This run uses the ASAP7 PDK with modified .lib files. The gates' delay, capacitance and power values were changed, so the results differ from those of the original ASAP7. The other PDK files (.lef, .gds, wire RC) are unchanged.

## src/rtl/seq_restoring_divider.sv

```systemverilog
// Multi-cycle unsigned restoring divider with valid/ready handshakes on both sides.
// One trial subtraction per cycle, MSB first; divide-by-zero short-circuits to DONE.
module seq_restoring_divider #(
   parameter int WIDTH = 8
) (
   input  logic             clk,
   input  logic             rst_n,
   input  logic             in_valid,
   output logic             in_ready,
   input  logic [WIDTH-1:0] in_a,
   input  logic [WIDTH-1:0] in_b,
   output logic             out_valid,
   input  logic             out_ready,
   output logic [WIDTH-1:0] out_quot,
   output logic [WIDTH-1:0] out_rem,
   output logic             out_div0
);

   localparam int CW = $clog2(WIDTH);

   typedef enum logic [1:0] {
      IDLE,
      CALC,
      DONE
   } state_t;

   state_t state;
   state_t state_next;

   logic [CW-1:0]    counter;
   logic [WIDTH-1:0] quot_sr;
   logic [WIDTH-1:0] rem_sr;
   logic [WIDTH-1:0] divisor;
   logic             div0_flag;
   logic [WIDTH:0]   trial;

   // The stored remainder is always below the divisor, so its (WIDTH+1)th bit
   // is permanently zero and only the shifted-in trial word needs the extra bit.
   assign trial = {rem_sr, quot_sr[WIDTH-1]} + ~{1'b0, divisor} + {{WIDTH{1'b0}}, 1'b1};

   always_ff @(posedge clk or negedge rst_n) begin
      if (!rst_n) begin
         state <= IDLE;
      end else begin
         state <= state_next;
      end
   end

   always_comb begin
      state_next = state;
      case (state)
         IDLE: begin
            if (in_valid) begin
               state_next = (in_b == '0) ? DONE : CALC;
            end
         end
         CALC: begin
            if (counter == '0) begin
               state_next = DONE;
            end
         end
         DONE: begin
            if (out_valid && out_ready) begin
               state_next = IDLE;
            end
         end
         default: state_next = IDLE;
      endcase
   end

   always_comb begin
      in_ready = (state == IDLE);
   end

   // Result registers are loaded on the first DONE cycle and then held until consumed.
   always_ff @(posedge clk or negedge rst_n) begin
      if (!rst_n) begin
         counter   <= '0;
         quot_sr   <= '0;
         rem_sr    <= '0;
         divisor   <= '0;
         div0_flag <= 1'b0;
         out_valid <= 1'b0;
         out_quot  <= '0;
         out_rem   <= '0;
         out_div0  <= 1'b0;
      end else begin
         case (state)
            IDLE: begin
               if (in_valid) begin
                  divisor <= in_b;
                  if (in_b == '0) begin
                     quot_sr   <= '1;
                     rem_sr    <= in_a;
                     div0_flag <= 1'b1;
                  end else begin
                     quot_sr   <= in_a;
                     rem_sr    <= '0;
                     div0_flag <= 1'b0;
                     counter   <= CW'(WIDTH - 1);
                  end
               end
            end
            CALC: begin
               if (!trial[WIDTH]) begin
                  rem_sr  <= trial[WIDTH-1:0];
                  quot_sr <= {quot_sr[WIDTH-2:0], 1'b1};
               end else begin
                  rem_sr  <= {rem_sr[WIDTH-2:0], quot_sr[WIDTH-1]};
                  quot_sr <= {quot_sr[WIDTH-2:0], 1'b0};
               end
               counter <= counter - CW'(1);
            end
            DONE: begin
               if (!out_valid) begin
                  out_valid <= 1'b1;
                  out_quot  <= quot_sr;
                  out_rem   <= rem_sr;
                  out_div0  <= div0_flag;
               end else if (out_ready) begin
                  out_valid <= 1'b0;
               end
            end
            default: begin
               out_valid <= 1'b0;
            end
         endcase
      end
   end

endmodule

```

## config.mk

```make
export PLATFORM = asap7
export DESIGN_NAME = seq_restoring_divider
export DESIGN_NICKNAME = d
export VERILOG_FILES = /design/src/rtl/seq_restoring_divider.sv
export SDC_FILE = /design/constraint.sdc
export NUM_CORES = 1
export LEC_CHECK = 0
export ABC_AREA = 1
export BC_NLDM_LIB_FILES = /design/modified/asap7sc7p5t_AO_RVT_FF_nldm_211120.lib /design/modified/asap7sc7p5t_INVBUF_RVT_FF_nldm_220122.lib /design/modified/asap7sc7p5t_OA_RVT_FF_nldm_211120.lib /design/modified/asap7sc7p5t_SIMPLE_RVT_FF_nldm_211120.lib /design/modified/asap7sc7p5t_SEQ_RVT_FF_nldm_220123.lib
export BUFFER_PORTS_ARGS = -buffer_cell BUFx4_ASAP7_75t_R
export CAP_MARGIN = 20
export CORE_UTILIZATION = 45
export CORNER = BC
export DETAILED_ROUTE_END_ITERATION = 7
export GPL_ROUTABILITY_DRIVEN = 0
export GPL_TIMING_DRIVEN = 0
export PLACE_DENSITY_LB_ADDON = 0.25
export SYNTH_ARGS = -nofsm -noshare
export SYNTH_HDL_FRONTEND = slang
export SYNTH_SLANG_ARGS = --single-unit
```

## constraint.sdc

```tcl
# times in ps, capacitances in fF
create_clock -name clk -period 450 [get_ports clk]
set_input_delay 22.5 -clock clk [delete_from_list [all_inputs] [get_ports clk]]
set_output_delay 22.5 -clock clk [all_outputs]
set_load 1 [all_outputs]
```

## asap7_excerpts/config.mk

```make
# Excerpt of asap7/config.mk
# The design's config.mk overrides what is set with ?=.
export DONT_USE_CELLS          = *x1p*_ASAP7* *xp*_ASAP7*
export DONT_USE_CELLS          += SDF* ICG*
export PLACE_DENSITY ?= 0.60
export MIN_ROUTING_LAYER       ?= M2
export MIN_CLK_ROUTING_LAYER   ?= M4
export MAX_ROUTING_LAYER       ?= M7
```

## asap7_excerpts/tech.lef

```lef
# Excerpt of asap7/lef/asap7_tech_1x_201209.lef
LAYER M1
  TYPE ROUTING ;
  DIRECTION VERTICAL ;
  PITCH 0.036 ;
  WIDTH 0.018 ;
END M1
LAYER M2
  TYPE ROUTING ;
  DIRECTION HORIZONTAL ;
  WIDTH 0.018 ;
  PITCH 0.045 0.036 ;
END M2
LAYER M3
  TYPE ROUTING ;
  DIRECTION VERTICAL ;
  PITCH 0.036 ;
  WIDTH 0.018 ;
END M3
LAYER M4
  TYPE ROUTING ;
  DIRECTION HORIZONTAL ;
  PITCH 0.048 ;
  WIDTH 0.024 ;
END M4
LAYER M5
  TYPE ROUTING ;
  DIRECTION VERTICAL ;
  PITCH 0.048 ;
  WIDTH 0.024 ;
END M5
LAYER M6
  TYPE ROUTING ;
  DIRECTION HORIZONTAL ;
  PITCH 0.064 ;
  WIDTH 0.032 ;
END M6
LAYER M7
  TYPE ROUTING ;
  DIRECTION VERTICAL ;
  PITCH 0.064 ;
  WIDTH 0.032 ;
  TYPE ROUTING ;
  DIRECTION VERTICAL ;
END M7
# Excerpt of asap7/lef/asap7sc7p5t_28_R_1x_220121a.lef
SITE asap7sc7p5t
  CLASS CORE ;
  SIZE 0.054 BY 0.270 ;
END asap7sc7p5t
```

## asap7_excerpts/setRC.tcl

```tcl
# Excerpt of asap7/setRC.tcl
# kohm/um and fF/um, for estimates until the routed wires are extracted.
set_layer_rc -layer M2 -resistance 4.62311E-02 -capacitance 1.84542E-01
set_layer_rc -layer M3 -resistance 3.63251E-02 -capacitance 1.53955E-01
set_layer_rc -layer M4 -resistance 2.03083E-02 -capacitance 1.89434E-01
set_layer_rc -layer M5 -resistance 1.93005E-02 -capacitance 1.71593E-01
set_layer_rc -layer M6 -resistance 1.18619E-02 -capacitance 1.76146E-01
set_layer_rc -layer M7 -resistance 1.25311E-02 -capacitance 1.47030E-01
set_wire_rc -signal -resistance 3.23151E-02 -capacitance 1.73323E-01
set_wire_rc -clock -resistance 5.13971E-02 -capacitance 1.44549E-01
```

## asap7_excerpts/modified/cells.lib

```liberty
/* Modified .lib (not the original ASAP7 values) */
/* An excerpt, not the whole library; the values are the modified ones that the flow read. It holds,
   for a selection of cell families, the type with the most instances after synthesis (run 1). It
   also covers part of the worst setup path after layout (run 1). Delay tables are given for some
   arcs of that path, cut to the rows and columns near its slews and loads. Of an arc's conditions,
   only those that set its delay on the path are kept. The other tables are samples, cut to their
   first index points. Units and nominal conditions, the same in each file, are given once.
   Everything else is left out. */
/* /design/modified/asap7sc7p5t_AO_RVT_FF_nldm_211120.lib (modified) */
library (asap7sc7p5t_AO_RVT_FF_nldm_211120) {
  delay_model : table_lookup;
  capacitive_load_unit (1,ff);
  leakage_power_unit : "1pW";
  time_unit : "1ps";
  voltage_unit : "1V";
  nom_voltage : 0.77;
  lu_table_template (delay_template_7x7_x1) {
    variable_1 : input_net_transition;
    variable_2 : total_output_net_capacitance;
  }
  cell (AO21x1_ASAP7_75t_R) {
    area : 0.08748;
    leakage_power () {
      value : 133.685;
    }
    pin (Y) {
      direction : output;
      function : "(A1 * A2) + (B)";
      timing () {
        related_pin : "A1";
        timing_sense : positive_unate;
        timing_type : combinational;
        cell_rise (delay_template_7x7_x1) {
          index_1 ("5, 10");
          index_2 ("0.72, 1.44, 2.88");
          values ( \
            "12.4286, 14.7214, 18.8281", \
            "13.3135, 15.6101, 19.7114" \
          );
        }
      }
    }
    pin (A1) {
      direction : input;
      capacitance : 0.657208;
    }
    pin (A2) {
      direction : input;
      capacitance : 0.672223;
    }
    pin (B) {
      direction : input;
      capacitance : 0.672531;
    }
  }
}
/* /design/modified/asap7sc7p5t_INVBUF_RVT_FF_nldm_220122.lib (modified) */
library (asap7sc7p5t_INVBUF_RVT_FF_nldm_211120) {
  lu_table_template (delay_template_7x7_x1) {
    variable_1 : input_net_transition;
    variable_2 : total_output_net_capacitance;
  }
  cell (BUFx3_ASAP7_75t_R) {
    area : 0.08748;
    leakage_power () {
      value : 186.565;
    }
    pin (Y) {
      direction : output;
      function : "A";
      timing () {
        related_pin : "A";
        timing_sense : positive_unate;
        timing_type : combinational;
        cell_rise (delay_template_7x7_x1) {
          index_1 ("5, 10, 20");
          index_2 ("1.44, 2.88, 5.76");
          values ( \
            "11.9471, 13.6688, 16.6536", \
            "13.5216, 15.2209, 18.1943", \
            "16.3003, 18.0199, 21.0062" \
          );
        }
      }
    }
    pin (A) {
      direction : input;
      capacitance : 0.707383;
    }
  }
  cell (INVx1_ASAP7_75t_R) {
    area : 0.04374;
    leakage_power () {
      value : 55.1214;
    }
    pin (Y) {
      direction : output;
      function : "!A";
    }
    pin (A) {
      direction : input;
      capacitance : 0.567484;
    }
  }
  cell (INVx2_ASAP7_75t_R) {
    area : 0.05832;
    pin (Y) {
      direction : output;
      function : "!A";
      timing () {
        related_pin : "A";
        timing_sense : negative_unate;
        timing_type : combinational;
        cell_rise (delay_template_7x7_x1) {
          index_1 ("20, 40");
          index_2 ("2.88, 5.76");
          values ( \
            "10.8124, 15.2053", \
            "14.3531, 20.3137" \
          );
        }
      }
    }
    pin (A) {
      direction : input;
      capacitance : 1.09597;
    }
  }
}
/* /design/modified/asap7sc7p5t_OA_RVT_FF_nldm_211120.lib (modified) */
library (asap7sc7p5t_OA_RVT_FF_nldm_211120) {
  lu_table_template (delay_template_7x7_x1) {
    variable_1 : input_net_transition;
    variable_2 : total_output_net_capacitance;
  }
  power_lut_template (power_template_7x7_x1) {
    variable_1 : input_transition_time;
    variable_2 : total_output_net_capacitance;
  }
  cell (OAI21x1_ASAP7_75t_R) {
    area : 0.11664;
    leakage_power () {
      value : 169.413;
    }
    pin (Y) {
      direction : output;
      function : "(!A1 * !A2) + (!B)";
      timing () {
        related_pin : "A2";
        timing_sense : negative_unate;
        timing_type : combinational;
        cell_rise (delay_template_7x7_x1) {
          index_1 ("10, 20");
          index_2 ("0.72, 1.44");
          values ( \
            "6.42177, 7.81209", \
            "7.75428, 9.34239" \
          );
        }
      }
      internal_power () {
        related_pin : "B";
        when : "(!A1 * A2)";
        rise_power (power_template_7x7_x1) {
          index_1 ("5, 10");
          index_2 ("0.72, 1.44");
          values ( \
            "0.242099, 0.24678", \
            "0.23649, 0.239315" \
          );
        }
      }
    }
    pin (A1) {
      direction : input;
      capacitance : 1.51184;
    }
    pin (A2) {
      direction : input;
      capacitance : 1.31628;
    }
    pin (B) {
      direction : input;
      capacitance : 1.68225;
    }
  }
}
/* /design/modified/asap7sc7p5t_SIMPLE_RVT_FF_nldm_211120.lib (modified) */
library (asap7sc7p5t_SIMPLE_RVT_FF_nldm_250407) {
  lu_table_template (delay_template_7x7) {
    variable_1 : input_net_transition;
    variable_2 : total_output_net_capacitance;
  }
  power_lut_template (power_template_7x7) {
    variable_1 : input_transition_time;
    variable_2 : total_output_net_capacitance;
  }
  cell (AND2x4_ASAP7_75t_R) {
    area : 0.1458;
    cell_leakage_power : 274.174;
    leakage_power () {
      value : 274.174;
    }
    pin (Y) {
      direction : output;
      function : "(A * B)";
      timing () {
        related_pin : "A";
        timing_sense : positive_unate;
        timing_type : combinational;
        cell_rise (delay_template_7x7) {
          index_1 ("5, 10, 20");
          index_2 ("2.88, 5.76, 11.52");
          values ( \
            "13.4511, 15.8247, 19.9217", \
            "14.3771, 16.7512, 20.85", \
            "15.9936, 18.3816, 22.5101" \
          );
        }
      }
    }
    pin (A) {
      direction : input;
      capacitance : 1.12829;
    }
    pin (B) {
      direction : input;
      capacitance : 1.0873;
    }
  }
  cell (FAx1_ASAP7_75t_R) {
    area : 0.20412;
    cell_leakage_power : 183.242;
    leakage_power () {
      value : 183.242;
    }
    pin (CON) {
      direction : output;
      function : "(!A * !B) + (!A * !CI) + (!B * !CI)";
      timing () {
        related_pin : "CI";
        timing_sense : negative_unate;
        timing_type : combinational;
        when : "(!A * B)";
        cell_rise (delay_template_7x7) {
          index_1 ("10, 20");
          index_2 ("0.72, 1.44, 2.88");
          values ( \
            "10.7281, 13.5414, 19.0318", \
            "12.947, 15.7476, 21.2437" \
          );
        }
      }
    }
    pin (SN) {
      direction : output;
      function : "(A * B * !CI) + (A * !B * CI) + (!A * B * CI) + (!A * !B * !CI)";
    }
    pin (A) {
      direction : input;
      capacitance : 2.45194;
    }
    pin (B) {
      direction : input;
      capacitance : 2.69038;
    }
    pin (CI) {
      direction : input;
      capacitance : 1.98155;
    }
  }
  cell (NAND2x1_ASAP7_75t_R) {
    area : 0.08748;
    cell_leakage_power : 100.041;
    leakage_power () {
      value : 100.041;
    }
    pin (Y) {
      direction : output;
      function : "(!A) + (!B)";
      timing () {
        related_pin : "A";
        timing_sense : negative_unate;
        timing_type : combinational;
        cell_rise (delay_template_7x7) {
          index_1 ("5, 10, 20");
          index_2 ("0.72, 1.44, 2.88");
          values ( \
            "8.06514, 10.1475, 14.1953", \
            "9.76974, 11.8645, 15.9399", \
            "12.7861, 15.2785, 19.5146" \
          );
        }
      }
      internal_power () {
        related_pin : "B";
        rise_power (power_template_7x7) {
          index_1 ("5, 10, 20");
          index_2 ("0.72, 1.44");
          values ( \
            "0.178704, 0.195382", \
            "0.162989, 0.177458", \
            "0.157433, 0.166089" \
          );
        }
      }
    }
    pin (A) {
      direction : input;
      capacitance : 1.15451;
    }
    pin (B) {
      direction : input;
      capacitance : 1.15619;
    }
  }
  cell (NOR2x1_ASAP7_75t_R) {
    area : 0.08748;
    cell_leakage_power : 56.4237;
    leakage_power () {
      value : 56.4237;
    }
    pin (Y) {
      direction : output;
      function : "(!A * !B)";
    }
    pin (A) {
      direction : input;
      capacitance : 1.08944;
    }
    pin (B) {
      direction : input;
      capacitance : 1.10419;
    }
  }
  cell (NOR2x2_ASAP7_75t_R) {
    area : 0.1458;
    pin (Y) {
      direction : output;
      function : "(!A * !B)";
      timing () {
        related_pin : "A";
        timing_sense : negative_unate;
        timing_type : combinational;
        cell_rise (delay_template_7x7) {
          index_1 ("10, 20, 40");
          index_2 ("1.44, 2.88");
          values ( \
            "7.71024, 9.62573", \
            "9.20004, 11.4913", \
            "11.1995, 14.0161" \
          );
        }
      }
    }
    pin (A) {
      direction : input;
      capacitance : 2.10831;
    }
    pin (B) {
      direction : input;
      capacitance : 2.22658;
    }
  }
  cell (OR4x1_ASAP7_75t_R) {
    area : 0.10206;
    cell_leakage_power : 88.0942;
    leakage_power () {
      value : 88.0942;
    }
    pin (Y) {
      direction : output;
      function : "(A) + (B) + (C) + (D)";
      timing () {
        related_pin : "A";
        timing_sense : positive_unate;
        timing_type : combinational;
        cell_rise (delay_template_7x7) {
          index_1 ("5, 10, 20");
          index_2 ("0.72, 1.44");
          values ( \
            "6.54492, 7.89626", \
            "7.48007, 8.83305", \
            "8.76915, 10.1491" \
          );
        }
      }
    }
    pin (A) {
      direction : input;
      capacitance : 0.742331;
    }
    pin (B) {
      direction : input;
      capacitance : 0.693419;
    }
    pin (C) {
      direction : input;
      capacitance : 0.691937;
    }
    pin (D) {
      direction : input;
      capacitance : 0.712401;
    }
  }
  cell (TIEHIx1_ASAP7_75t_R) {
    area : 0.04374;
    cell_leakage_power : 1.60861;
    leakage_power () {
      value : 1.60861;
    }
    pin (H) {
      direction : output;
      function : "1";
    }
  }
  cell (XOR2x2_ASAP7_75t_R) {
    area : 0.16038;
    cell_leakage_power : 293.359;
    leakage_power () {
      value : 293.359;
    }
    pin (Y) {
      direction : output;
      function : "(A * !B) + (!A * B)";
      timing () {
        related_pin : "A";
        timing_sense : non_unate;
        timing_type : combinational;
        cell_rise (delay_template_7x7) {
          index_1 ("10, 20");
          index_2 ("11.52, 23.04, 46.08");
          values ( \
            "28.4805, 39.4007, 61.0192", \
            "30.3265, 41.2514, 62.8669" \
          );
        }
      }
    }
    pin (A) {
      direction : input;
      capacitance : 0.796661;
    }
    pin (B) {
      direction : input;
      capacitance : 0.865392;
    }
  }
}
/* /design/modified/asap7sc7p5t_SEQ_RVT_FF_nldm_220123.lib (modified) */
library (asap7sc7p5t_SEQ_RVT_FF_nldm_220123) {
  lu_table_template (delay_template_7x7) {
    variable_1 : input_net_transition;
    variable_2 : total_output_net_capacitance;
  }
  power_lut_template (passive_power_template_7x1) {
    variable_1 : input_transition_time;
  }
  cell (DFFASRHQNx1_ASAP7_75t_R) {
    area : 0.37908;
    leakage_power () {
      value : 266.939;
    }
    pin (QN) {
      direction : output;
      function : "IQN";
      timing () {
        related_pin : "CLK";
        timing_sense : non_unate;
        timing_type : rising_edge;
        cell_fall (delay_template_7x7) {
          index_1 ("20, 40");
          index_2 ("2.88, 5.76");
          values ( \
            "36.7914, 43.7256", \
            "39.7704, 46.7103" \
          );
        }
      }
    }
    pin (CLK) {
      direction : input;
      capacitance : 0.437742;
      internal_power () {
        when : "(!D * !RESETN * !SETN * !QN)";
        rise_power (passive_power_template_7x1) {
          index_1 ("5, 10");
          values ( \
            "0.25422, 0.250542" \
          );
        }
      }
    }
    pin (D) {
      direction : input;
      capacitance : 0.542383;
    }
    pin (RESETN) {
      direction : input;
      capacitance : 0.698531;
    }
    pin (SETN) {
      direction : input;
      capacitance : 1.01308;
    }
    ff (IQN,IQNN) {
      clear : "!SETN";
      clocked_on : "CLK";
      next_state : "!D";
      preset : "!RESETN";
    }
  }
}
```

The following results are with the modified .lib, not the original.
==> After elaboration in Yosys (flattened, before gate mapping) <==
Index checks and enable logic that the tools add are counted.
{ "op_classes": {"add_sub_neg": 3, "mul": 0, "div_mod_pow": 0, "n_lt_le_gt_ge": 0, "eq_ne": 6, "n_shift": 0, "n_mux": 20, "n_bitwise": 2, "n_reduce_logical": 11} }
{ "ops": {"columns": ["cell", "n"], "rows": [
  ["8-bit two-way mux", 5],
  ["8-bit case mux with 2 select lines", 2],
  ["9-bit by 1-bit adder with 9-bit output, second input constant", 1],
  ["9-bit adder", 1],
  ["8-bit NOT with 9-bit output", 1],
  ["8-bit logical NOT", 1],
  ["2-bit two-way mux", 4],
  ["2-bit inequality test, second input constant", 4],
  ["3-bit two-way mux", 2],
  ["2-bit case mux with 3 select lines", 1],
  ["3-bit case mux with 2 select lines", 1],
  ["2-bit AND reduction", 3],
  ["3-bit AND reduction", 2],
  ["1-bit two-way mux", 4],
  ["3-bit logical NOT", 1],
  ["3-bit by 1-bit subtractor with 3-bit output, second input constant", 1],
  ["2-bit by 1-bit == test with 1-bit output, second input constant", 1],
  ["2-bit == test, second input constant", 1],
  ["2-bit logical NOT", 1],
  ["1-bit case mux with 2 select lines", 1],
  ["2-bit nonzero test", 1],
  ["2-bit OR reduction", 1],
  ["1-bit logical AND", 1],
  ["1-bit NOT", 1]
]} }
{ "word_totals": {"ff_bits": 48, "latch_bits": 0, "ram_bits": 0, "mem_bits_ro": 0, "out_inout_bits": 19, "memories": 0} }

==> Depth between registers and ports, before layout <==
Gate-level depths: netlist (run 1).
{ "logic_depth": {"word_depth": 5, "mapped_depth": 11} }

==> Least setup slack after synthesis (run 1) <==
Ideal clock, no wire load.
{ "synth_timing": {"path_kind": "flip-flop to flip-flop", "startpoint": "reg quot_sr[7]", "endpoint": "reg rem_sr[7]", "setup_time_ps": 10.4, "arrival_time_ps": 175.5, "t_required_ps": 439.6, "slack_ps": 264.0, "path_stages_with_launch": 12, "n_path_buf": 0, "synth_period_minus_slack_ps": 186.0, "path_cell_list": "DFFASRHQNx1 INVx2 NOR2x2 FAx1 INVx1 NOR2x2 OAI22x1 OAI21x1 XOR2x2 NOR2x2 OAI21x1 AND2x4"} }
{ "synth_between": {"elab_chain_len": 4} }
{ "synth_lines": {"columns": ["element", "line", "text"], "rows": [
  ["start: declaration", "31", "logic [WIDTH-1:0] quot_sr;"],
  ["start signal: assignment", "97", "quot_sr <= in_a;"],
  ["start signal: assignment", "107", "quot_sr <= {quot_sr[WIDTH-2:0], 1'b1};"],
  ["start signal: assignment", "110", "quot_sr <= {quot_sr[WIDTH-2:0], 1'b0};"],
  ["9-bit adder", "39", "assign trial = {rem_sr, quot_sr[WIDTH-1]} + ~{1'b0, divisor} + {{WIDTH{1'b0}}, 1'b1};"],
  ["9-bit by 1-bit adder with 9-bit output", "39", null],
  ["8-bit two-way mux", "105", "if (!trial[WIDTH]) begin"],
  ["8-bit case mux with 2 select lines", "88", "case (state)"],
  ["end signal: assignment", "94", "rem_sr <= in_a;"],
  ["end signal: assignment", "106", "rem_sr <= trial[WIDTH-1:0];"],
  ["end signal: assignment", "109", "rem_sr <= {rem_sr[WIDTH-2:0], quot_sr[WIDTH-1]};"],
  ["end: declaration", "32", "logic [WIDTH-1:0] rem_sr;"]
]} }
Every way passes these cells.
A chain may end at the register's enable or synchronous reset.

==> Worst setup path after layout (run 1) <==
Ends and elaborated chain as after synthesis.

==> Cells and area after synthesis (run 1), for the excerpt's cell types <==
{ "synth_cell_usage": {"columns": ["cell", "n", "total_area_um2"], "rows": [
  ["DFFASRHQNx1", 48, 18.196],
  ["INVx1", 40, 1.750],
  ["NAND2x1", 32, 2.799],
  ["OAI21x1", 29, 3.383],
  ["AO21x1", 27, 2.362],
  ["NOR2x1", 24, 2.100],
  ["XOR2x2", 15, 2.406],
  ["NOR2x2", 8, 1.166],
  ["INVx2", 8, 0.467],
  ["AND2x4", 7, 1.021],
  ["OR4x1", 4, 0.408],
  ["BUFx3", 3, 0.262],
  ["FAx1", 1, 0.204],
  ["TIEHIx1", 1, 0.044],
  ["types not in the excerpt (19)", 61, 6.794],
  ["all cells", 308, 43.361]
]} }

==> Worst setup path after layout (run 1), arc by arc <==
With extracted wires. A load is pins plus wire; the timer also models wire resistance, so a delay can differ from the table's value at that load.
{ "layout_launch": {"path_kind": "flip-flop to flip-flop", "launch_clk_at_ps": 42.8} }
{ "layout_arcs": {"columns": ["cell", "pins", "edge_in_out", "wire_delay_in_ps", "input_slew_ps", "fanout", "load_cap_fF", "arc_delay_ps", "out_arrival_ps"], "rows": [
  ["DFFASRHQNx1", "CLK to QN", "rise to fall", 0.0, 32.9, 3, 4.02, 41.2, 84.1],
  ["INVx2", "A to Y", "fall to rise", 0.2, 24.5, 3, 4.72, 14.4, 98.7],
  ["NOR2x2", "B to Y", "rise to fall", 0.5, 19.8, 2, 3.51, 11.8, 111.0],
  ["FAx1", "CI to CON", "fall to rise", 0.2, 17.1, 1, 0.63, 11.9, 123.2],
  ["INVx1", "A to Y", "rise to fall", 0.0, 19.9, 2, 3.14, 14.2, 137.4],
  ["NOR2x2", "A to Y", "fall to rise", 0.2, 19.1, 1, 1.53, 9.2, 146.8],
  ["OAI22x1", "A1 to Y", "rise to fall", 0.1, 9.6, 3, 4.03, 11.0, 157.9],
  ["OAI21x1", "A1 to Y", "fall to rise", 0.7, 19.1, 2, 1.93, 10.9, 169.5],
  ["XOR2x2", "A to Y", "rise to rise", 0.3, 14.0, 9, 15.58, 32.2, 201.9],
  ["NOR2x2", "A to Y", "rise to fall", 1.2, 38.0, 1, 1.38, 12.8, 215.9],
  ["OAI21x1", "A2 to Y", "fall to rise", 0.1, 13.5, 1, 1.21, 7.9, 223.9],
  ["AND2x4", "A to Y", "rise to rise", 0.1, 10.2, 1, 0.61, 12.5, 236.5]
]} }
{ "layout_path_end": {"arrival_time_ps": 236.5, "t_required_ps": 483.1, "slack_ps": 246.5} }

The following results are with the modified .lib, not the original.
==> results of run 1 <==
## where the power goes
part	switching, W	total (W)	internal [W]
Sequential	0.0000766	0.000283	0.000206
Clock	0.0000496	0.0000905	0.0000409
Combinational	0.000471	0.000772	0.000300
## through the flow
step                      power (W)  instance area, um^2
after global routing       0.001198                52.74
final                      0.001145                52.74
after CTS                  0.001152                52.74
after floorplan           0.0009470                45.42
after global placement     0.001054                51.39
after detailed placement   0.001061                51.39
## cells in the final DEF, fill, tap and decap left out, drive strengths merged
master / instances
AND3: 5
TIEHI: 48
OAI22: 2
OA21: 24
OR4: 4
BUF: 61
NAND2: 32
OA211: 5
INV: 50
OR2: 1
NOR2: 32
XNOR2: 1
AOI21: 1
AOI221: 1
OAI21: 29
AOI22: 5
DFFASRHQN: 48
AO21: 28
XOR2: 15
MAJ: 1
NOR3: 1
AND2: 11
FA: 1
## flip-flops by register name, summed over array words and instances (netlist names)
name       cells
out_quot       8
div0_flag      1
divisor        8
out_div0       1
counter        3
out_valid      1
out_rem        8
rem_sr         8
quot_sr        8
state          2
## kinds of logic (layout without fill, tap and decap cells)
| family | after synthesis | after routing | synth area share |
|---|---|---|---|
| AOI/OAI and AO/OA | 95 | 95 | 0.2357 |
| xor gates and xnor gates | 16 | 16 | 0.05918 |
| adders and majority gates | 2 | 2 | 0.007734 |
| buffers and inverters | 60 | 111 | 0.08003 |
| DFF | 48 | 48 | 0.4196 |
| and+or+nand+nor | 86 | 86 | 0.1967 |
| other | 1 | 48 | 0.001009 |
## repair_timing
item                                   in CTS  in global routing
endpoints found under the hold margin       8                  0
hold buffers                                5                  0
setup buffers                               0                  0
## worst max-delay path: stages, from the launching register on
cell         delay, ps
DFFASRHQNx1         41
INVx2               14
NOR2x2              12
FAx1                12
INVx1               14
NOR2x2               9
OAI22x1             11
OAI21x1             11
XOR2x2              32
NOR2x2              13
OAI21x1              8
AND2x4              13
## worst paths after layout
check,cells past startpoint,startpoint,slack [ps],to
worst max-delay path,11,quot_sr[7],247,rem_sr[7]
worst min-delay path,3,out_ready,5,out_valid
worst max register to register,11,quot_sr[7],247,rem_sr[7]
worst min register to register,1,out_valid,29,out_valid
max in group asynchronous,2,rst_n,420,divisor[1]
min in group asynchronous,2,rst_n,11,out_rem[7]
## layer usage
metal,vias up,wire (um),track usage
M5,0,22,0.01898
M6,0,0,0
M2,1596,304,0.1632
M4,22,58,0.02326
M7,-,0,0
M1,1130,-,-
M3,121,350,0.1380
## cell type report
cell class,count,area share
multi-input cells,199,0.4106
flip-flops and latches,48,0.3450
repair buffers,43,0.08045
inverters,50,0.04506
well taps,72,0.03981
tie cells,48,0.03981
plain buffers,10,0.02074
clock buffers,8,0.01852
==> results_dict.tcl, run 1 <==
set metrics [dict create \
    status "completed" \
    post_cts_resized 0 \
    synthesis.area_um2 43.36 \
    ios 39 \
    coreArea_um2 95.00 \
    setup_viol 0 \
    num_rows 36 \
    cts_made_buffers 5 \
    hold_viol 0 \
    synth_area_leaders "DFFASRHQNx1 (42%), OAI21x1 (7.8%), NAND2x1 (6.5%), OA21x2 (5.6%), XOR2x2 (5.5%)" \
    seq_area_frac_synth 0.4196 \
    slew_violations 0 \
    cts_tree "built" \
    p_leak_nw 41.10 \
    initial_core_util 0.4564 \
    crit_fanout 9 \
    hpwl_um 584.7 \
    final_cells 478 \
    worstPathRequired_ps 483 \
    vias 2869 \
    final-seq-area_um2 18.20 \
    ant_nets 0 \
    multiInputGateArea_um2 21.65 \
    finalCritPeriodShare 0.4522 \
    grtUsageTotal 0.06986 \
    synth_flop_cell "DFFASRHQNx1" \
    ys_ff_latch 48 \
    synth.avg_cell_area_um2 0.1408 \
    final_util 0.5551 \
    finalNetCount 426 \
    ir_drop_v 0.004790 \
    layout_min_cycle_time_ps 203.5 \
    diodes 0 \
    clock.fmax_mhz 4915 \
    tns_ps 0 \
    first_pass_iters 2 \
    synth_cells 308 \
    async_flop_share 1.000 \
    io_buffers 38 \
    worst_ep_arrival_time_ps 237 \
    grt_overflow_total 0 \
    yosys_warnings 1 \
    grt_pass1_vias 2715 \
    wl_per_cell_um 1.538 \
    die_area_um2 139.6 \
    route.detailed.drc 0 \
    synth.top_cell.area_share 0.4196 \
    fillCellCount 548 \
    wl_um 735 \
    path_class "reg2reg" \
    syn_to_final_growth_pct 21.62 \
    place_ws_ps 252.6 \
    grt_max_degree 49 \
    die_y_um 11.82 \
    grt_pass1_wl_mm 1.252 \
    clockRootBuffer "BUFx2" \
    vias_per_cell 6.002 \
    yosysTopAreaCell "DFFASRHQNx1" \
    insertion_delay_ps 43 \
    p_per_area_nw_per_um2 21720 \
    rsz0062_at_grt "no" \
    clk_pin_slew_ps 33 \
    synthTopCellsByCount "DFFASRHQNx1 (48), INVx1 (40), NAND2x1 (32)" \
    finalWorstSetupSlack_ps 246.5 \
    drv_cap 0 \
    die_w_um 11.82 \
    clock-sinks 48 \
    slew-limit-headroom 0.7508 \
    yosysMostFrequentCell "DFFASRHQNx1" \
    fin_worst_hold_slack_ps 4.795 \
    ctsHtreeMaxLevel 2 \
    ys_types 33 \
    drive_gt1_frac 0.3399 \
    start_kind "flop" \
    drtIter0Drc 73 \
    worstHoldPathType "in2reg" \
    tightest_slew_ps 79.75 \
    dp_cells 465 \
    fin_skew_ps 4.271 \
    critPathCaptureType "flop" \
    clockBufferDepth 2 \
]
No activity file was read; power rests on OpenSTA's default activity.
==> run 2: changes to the inputs <==
ABC_AREA = 0   (was 1)
clock period = 180 ps   (was 450 ps; I/O delays follow)
The following results are with the modified .lib, not the original.
==> run 2 against run 1 <==
The flow now finishes with violations (hold timing, setup timing). Area after synthesis down 5.4%. Critical path type unchanged. Register-to-register slack got worse by 260 ps. Cell count up 4.0%. Maximum frequency up 3.9%. First-iteration DRC count is 29% higher.
==> results_dict.tcl, run 2 <==
set metrics [dict create \
    status "finished, violations left" \
    violations "hold timing, setup timing" \
    final_cell_mix "DFFASRHQNx1 (48), TIEHIx1 (48), INVx1 (41)" \
    start_kind "flop" \
    ys_types 34 \
    synthesis.area_um2 41.01 \
    clockBufferDepth 2 \
    hold_viol 2 \
    slowest_delay_ps 38 \
    use_m3 0.1443 \
    grt_overflow_total 0 \
    wl_um 769 \
    reg2reg_depth 10 \
    wl_per_cell_um 1.547 \
    drv_cap 0 \
    slew_violations 0 \
    dpl_cell_area_um2 48.99 \
    final-seq-area_um2 18.20 \
    m2_usage 0.1650 \
    final_cells 497 \
    setup_viol 9 \
    tightest_slew_ps 82.39 \
    p_per_area_nw_per_um2 47190 \
    num_rows 35 \
    slew-limit-headroom 0.7425 \
    hpwl_um 564.5 \
    critPathCaptureType "flop" \
    grt_max_degree 29 \
    ys_ff_latch 48 \
    finalCritPeriodShare 1.088 \
    synth_area_leaders "DFFASRHQNx1 (44%), AO21x1 (5.8%), NAND2x1 (5.8%), OA21x2 (5.7%), INVx1 (4.6%)" \
    worstHoldPathType "in2async" \
    clock.fmax_mhz 5107 \
    ios 39 \
    worst_ep_arrival_time_ps 227 \
    synth_flop_cell "DFFASRHQNx1" \
    die_area_um2 133.3 \
    clock-sinks 48 \
    fin_skew_ps 4.987 \
    worstPathRequired_ps 211 \
    cts_tree "built" \
    clockRootBuffer "BUFx2" \
    route.detailed.drc 0 \
    layout_min_cycle_time_ps 195.8 \
    fillCellCount 475 \
    final_util 0.5935 \
    multiInputGateArea_um2 19.87 \
    coreArea_um2 89.81 \
    path_class "reg2reg" \
    setup.worst_path.start "quot_sr[7]" \
    m3_length_um 383 \
    initial_core_util 0.4567 \
    clk_pin_slew_ps 31 \
    first_pass_iters 4 \
    rsz0062_at_grt "yes" \
    dp_cells 448 \
    ir_drop_v 0.01080 \
    ctsHtreeMaxLevel 2 \
    synth_cells 293 \
    vias 3024 \
    die_w_um 11.55 \
    drtIter0Drc 94 \
    die_y_um 11.55 \
    synth.avg_cell_area_um2 0.1400 \
    yosys_warnings 1 \
    grt_pass1_wl_mm 1.239 \
    io_buffers 38 \
    yosysTopAreaCell "DFFASRHQNx1" \
    r2r-start "quot_sr[7]" \
    diodes 0 \
    wl_m4_um 68 \
    synth.top_cell.area_share 0.4437 \
    synthTopCellsByCount "DFFASRHQNx1 (48), INVx1 (43), AO21x1 (27), NAND2x1 (27), OA21x2 (23)" \
    grt_pass1_vias 2564 \
    syn_to_final_growth_pct 29.97 \
    seq_area_frac_synth 0.4437 \
    top_usage_layer "M2" \
    design_area_um2 53.30 \
    fin_worst_hold_slack_ps -0.6971 \
    m4_usage 0.02140 \
    cts_made_buffers 5 \
    grtUsageTotal 0.07085 \
    finalWorstSetupSlack_ps -15.81 \
    crit_chain "AND2x4 > FAx1 > MAJx2 > OA211x2 > OA31x2 > XNOR2x1 > BUFx3 > NAND2x1 > AO21x1 > AOI22x1" \
    crit_fanout 4 \
    critPathSlowestCell "DFFASRHQNx1" \
    ant_nets 0 \
    drive_gt1_frac 0.4379 \
    vias_per_cell 6.085 \
    place_ws_ps -26.54 \
    wl_m2_um 296 \
    async_flop_share 1.000 \
    insertion_delay_ps 43 \
    p_leak_nw 43.25 \
    finalNetCount 447 \
    yosysMostFrequentCell "DFFASRHQNx1" \
]
-- run 2: changes by cell type in the layout (fill, tap and decap cells not counted), moves of 6 or more --
cell	previous run	this run
AND2x2	4	19
AND2x4	7	1
AND3x1	5	11
BUFx2	13	32
BUFx3	3	25
NAND2x1	32	26
NOR2x1	24	5
NOR2x2	8	0
OA211x2	5	13
OAI21x1	29	2
OR3x1	0	11
XNOR2x1	0	7
XNOR2x2	1	7
XOR2x2	15	2
-- run 2: final cells by class --
class / count / area share
Multi-Input combinational cell: 184 / 0.3728
Buffer: 13 / 0.01997
Clock inverter: 2 / 0.003282
Timing Repair Buffer: 78 / 0.1335
Inverter: 48 / 0.04130
Tap cell: 70 / 0.03829
Clock buffer: 6 / 0.01012
Sequential cell: 48 / 0.3414
Tie cell: 48 / 0.03939
-- run 2: where the power goes --
group          leakage [nW]  switching, W  internal [W]
Clock                 0.749      0.000124     0.0000567
Combinational          34.6      0.000851      0.000822
Sequential             7.87      0.000139      0.000522
Total                  43.2       0.00111       0.00140
-- run 2: worst paths after layout --
| check | slack [ps] | endpoint |
|---|---|---|
| max | -16 | rem_sr[1] |
| min | -0.7 | rem_sr[1] |
| max reg2reg | -16 | rem_sr[1] |
| min reg2reg | 35 | counter[1] |
| max in group asynchronous | 119 | rem_sr[4] |
| min in group clk | 2 | rem_sr[3] |
-- run 2: critical path, delay by kind of cell, from the launching register on --
kind | cells | cell delay [ps]
AO/OA/AOI/OAI | 4 | 60
flip-flops | 1 | 38
adder cells (fa/ha/maj) | 2 | 32
AND/OR/NAND/NOR | 2 | 22
buffers and inverters | 1 | 16
XOR/XNOR | 1 | 14
-- run 2: cells by family after synthesis --
logic type	Yosys count	share of synthesized area
AO/OA/AOI/OAI	81	0.2183
AND/OR/NAND/NOR	80	0.1738
buffers and inverters	61	0.07821
flip-flops	48	0.4437
XOR/XNOR	15	0.06079
adder cells (fa/ha/maj)	7	0.02417
other	1	0.001066
-- run 2: what timing repair did --
action,in CTS,in global routing
resized for setup,4,3
endpoints found under the hold margin,59,3
cloned,1,0
setup endpoints to repair,9,19
pin swaps,9,7
setup buffers,14,8
hold buffers,15,3
-- run 2: stage by stage --
stage	setup TNS, ps	total power, W
final	-108.0	0.002515
after floorplan	-80.57	0.001896
after CTS	-127.2	0.002469
after global routing	-137.6	0.002622
after global placement	-170.3	0.002150
after detailed placement	-188.1	0.002168
-- run 2: metal layers --
metal | vias up | part of all wire
M7 | - | 0
M1 | 1178 | -
M3 | 155 | 0.50
M4 | 22 | 0.088
M2 | 1669 | 0.38
M6 | 0 | 0
M5 | 0 | 0.029
==> run 3: changes to the inputs <==
TNS_END_PERCENT = 1   (was default)
The following results are with the modified .lib, not the original.
==> run 3 against run 2 <==
The run ends with setup timing unresolved. Cell count decreased by 2.8%. Worst hold slack gained 1.6 ps. Register-to-register slack is essentially flat. Cell area is 2.4% lower. Largest cell class unchanged.
==> results_dict.tcl, run 3 (synthesis gave the netlist of run 2 again) <==
set metrics [dict create \
    drtIter0Drc 110 \
    pwr-share-comb 0.652 \
    syn_to_final_growth_pct 26.87 \
    crit_chain "INVx2 > AND2x4 > FAx1 > MAJx2 > OA211x2 > OA31x2 > XNOR2x1 > AND2x2 > XNOR2x1 > AO221x2" \
    vias_per_cell 6.048 \
    grt_pass1_wl_mm 1.210 \
    first_pass_iters 4 \
    wl_per_cell_um 1.520 \
    p_leak_nw 41.56 \
    diodes 0 \
    hold_viol 0 \
    clockRootBuffer "BUFx2" \
    slew-limit-headroom 0.7933 \
    drive_gt1_frac 0.4140 \
    clockBufferDepth 2 \
    slowest_delay_ps 32 \
    multiInputGateArea_um2 19.80 \
    initial_core_util 0.4567 \
    finalNetCount 433 \
    grt_pass1_vias 2594 \
    critPathSlowestCell "DFFASRHQNx1" \
    io_buffers 38 \
    die_y_um 11.55 \
    slew_violations 0 \
    worst_ep_arrival_time_ps 226 \
    rsz0062_at_grt "yes" \
    crit_buf_inv 1 \
    hpwl_um 557.2 \
    fin_skew_ps 4.378 \
    p_sw_w 0.001085 \
    crit_family "compound AO/OA/AOI/OAI gates" \
    die_area_um2 133.3 \
    num_rows 35 \
    cts_tree "built" \
    drv_cap 0 \
    p_per_area_nw_per_um2 46810 \
    crit_fanout 5 \
    layout_min_cycle_time_ps 194.9 \
    wl_um 734 \
    worstPathRequired_ps 212 \
    clock.fmax_mhz 5131 \
    tightest_slew_ps 66.15 \
    path_class "reg2reg" \
    grtUsageTotal 0.06885 \
    fillCellCount 475 \
    pwr-share-clk 0.073 \
    ctsHtreeMaxLevel 2 \
    route.detailed.drc 0 \
    vias 2921 \
    finalCritPeriodShare 1.083 \
    grt_overflow_total 0 \
    coreArea_um2 89.81 \
    violations "setup timing" \
    ant_nets 0 \
    clock-sinks 48 \
    tns_ps -113.7 \
    worst_path_most_repeated_cell "XNOR2x1" \
    insertion_delay_ps 42 \
    die_w_um 11.55 \
    switching_share 0.4456 \
    grt_max_degree 28 \
    final_util 0.5794 \
    ios 39 \
    setup_viol 9 \
    final_cell_mix "DFFASRHQNx1 (48), TIEHIx1 (48), INVx1 (41)" \
    finalWorstSetupSlack_ps -14.90 \
    critPathCaptureType "flop" \
    final-seq-area_um2 18.20 \
    p_seq_frac 0.275 \
    start_kind "flop" \
    worstHoldPathType "in2reg" \
    ir_drop_v 0.01102 \
    cts_made_buffers 5 \
    p_int_w 0.001350 \
    clk_pin_slew_ps 31 \
    status "finished, violations left" \
]
run 3: what timing repair did:
action / 4_1_cts / 5_1_grt
pin swaps: 6 / 2
hold endpoints to repair: 58 / 1
setup buffers: 6 / 5
gates cloned: 1 / 0
gates resized for setup: 3 / 1
endpoints found under the setup margin: 9 / 19
hold buffers: 14 / 1
run 3: worst paths after layout:
path | slack, ps | start | depth (start not counted) | end
min | 0.9 | in_a[2] | 3 | rem_sr[2]
min in group asynchronous | 3 | rst_n | 3 | rem_sr[2]
max in group asynchronous | 122 | rst_n | 4 | out_rem[4]
max | -15 | divisor[0] | 10 | rem_sr[4]
min reg2reg | 35 | counter[1] | 1 | counter[1]
max reg2reg | -15 | divisor[0] | 10 | rem_sr[4]
run 3: per-layer routing:
layer  global-route usage  vias to the layer above  wire, um  part of all wire
M3                 0.1411                      147       361              0.49
M4                0.01873                       24        69             0.094
M2                 0.1602                     1596       282              0.38
M1                      -                     1154         -                 -
M7                      0                        -         0                 0
M6                      0                        0         0                 0
M5                0.01601                        0        21             0.029
run 3: power by group through the flow:
| stage | Combinational [W] | Sequential (W) | Clock [W] |
|---|---|---|---|
| after floorplan | 0.00122 | 0.000671 | 0 |
| after global placement | 0.00147 | 0.000685 | 0 |
| after detailed placement | 0.00148 | 0.000688 | 0 |
| after CTS | 0.00156 | 0.000672 | 0.000181 |
| after global routing | 0.00167 | 0.000682 | 0.000192 |
| final | 0.00159 | 0.000670 | 0.000178 |
run 3: layout make-up:
| class | count | share of cell area |
|---|---|---|
| plain buffers | 13 | 0.02017 |
| clock buffers | 6 | 0.01037 |
| clock inverters | 2 | 0.003362 |
| inverters | 48 | 0.04231 |
| multi-input cells | 184 | 0.3805 |
| flip-flops and latches | 48 | 0.3497 |
| well taps | 70 | 0.03923 |
| tie cells | 48 | 0.04035 |
| repair buffers | 64 | 0.1140 |
run 3: worst reg2reg max path: cells and delay by family (launching register included):
| family | cells | stage delay (ps) |
|---|---|---|
| fa+ha+maj | 2 | 33 |
| compound gates | 3 | 55 |
| simple gates | 2 | 31 |
| flops | 1 | 32 |
| xor+xnor | 2 | 26 |
| buf+inv | 1 | 8 |
run 3: stage by stage:
| stage | instances | instance area [um^2] | hold slack, ps | worst slack (ps) | power (W) |
|---|---|---|---|---|---|
| after floorplan | 340 | 43.07 | -3.171 | -13.26 | 0.001895 |
| after global placement | 448 | 48.99 | 32.84 | -24.64 | 0.002150 |
| after detailed placement | 448 | 48.99 | 32.64 | -26.15 | 0.002164 |
| after CTS | 477 | 51.51 | 0.2237 | -16.10 | 0.002411 |
| after global routing | 483 | 52.04 | 0.2368 | -19.20 | 0.002543 |
| final | 483 | 52.04 | 0.9071 | -14.90 | 0.002436 |
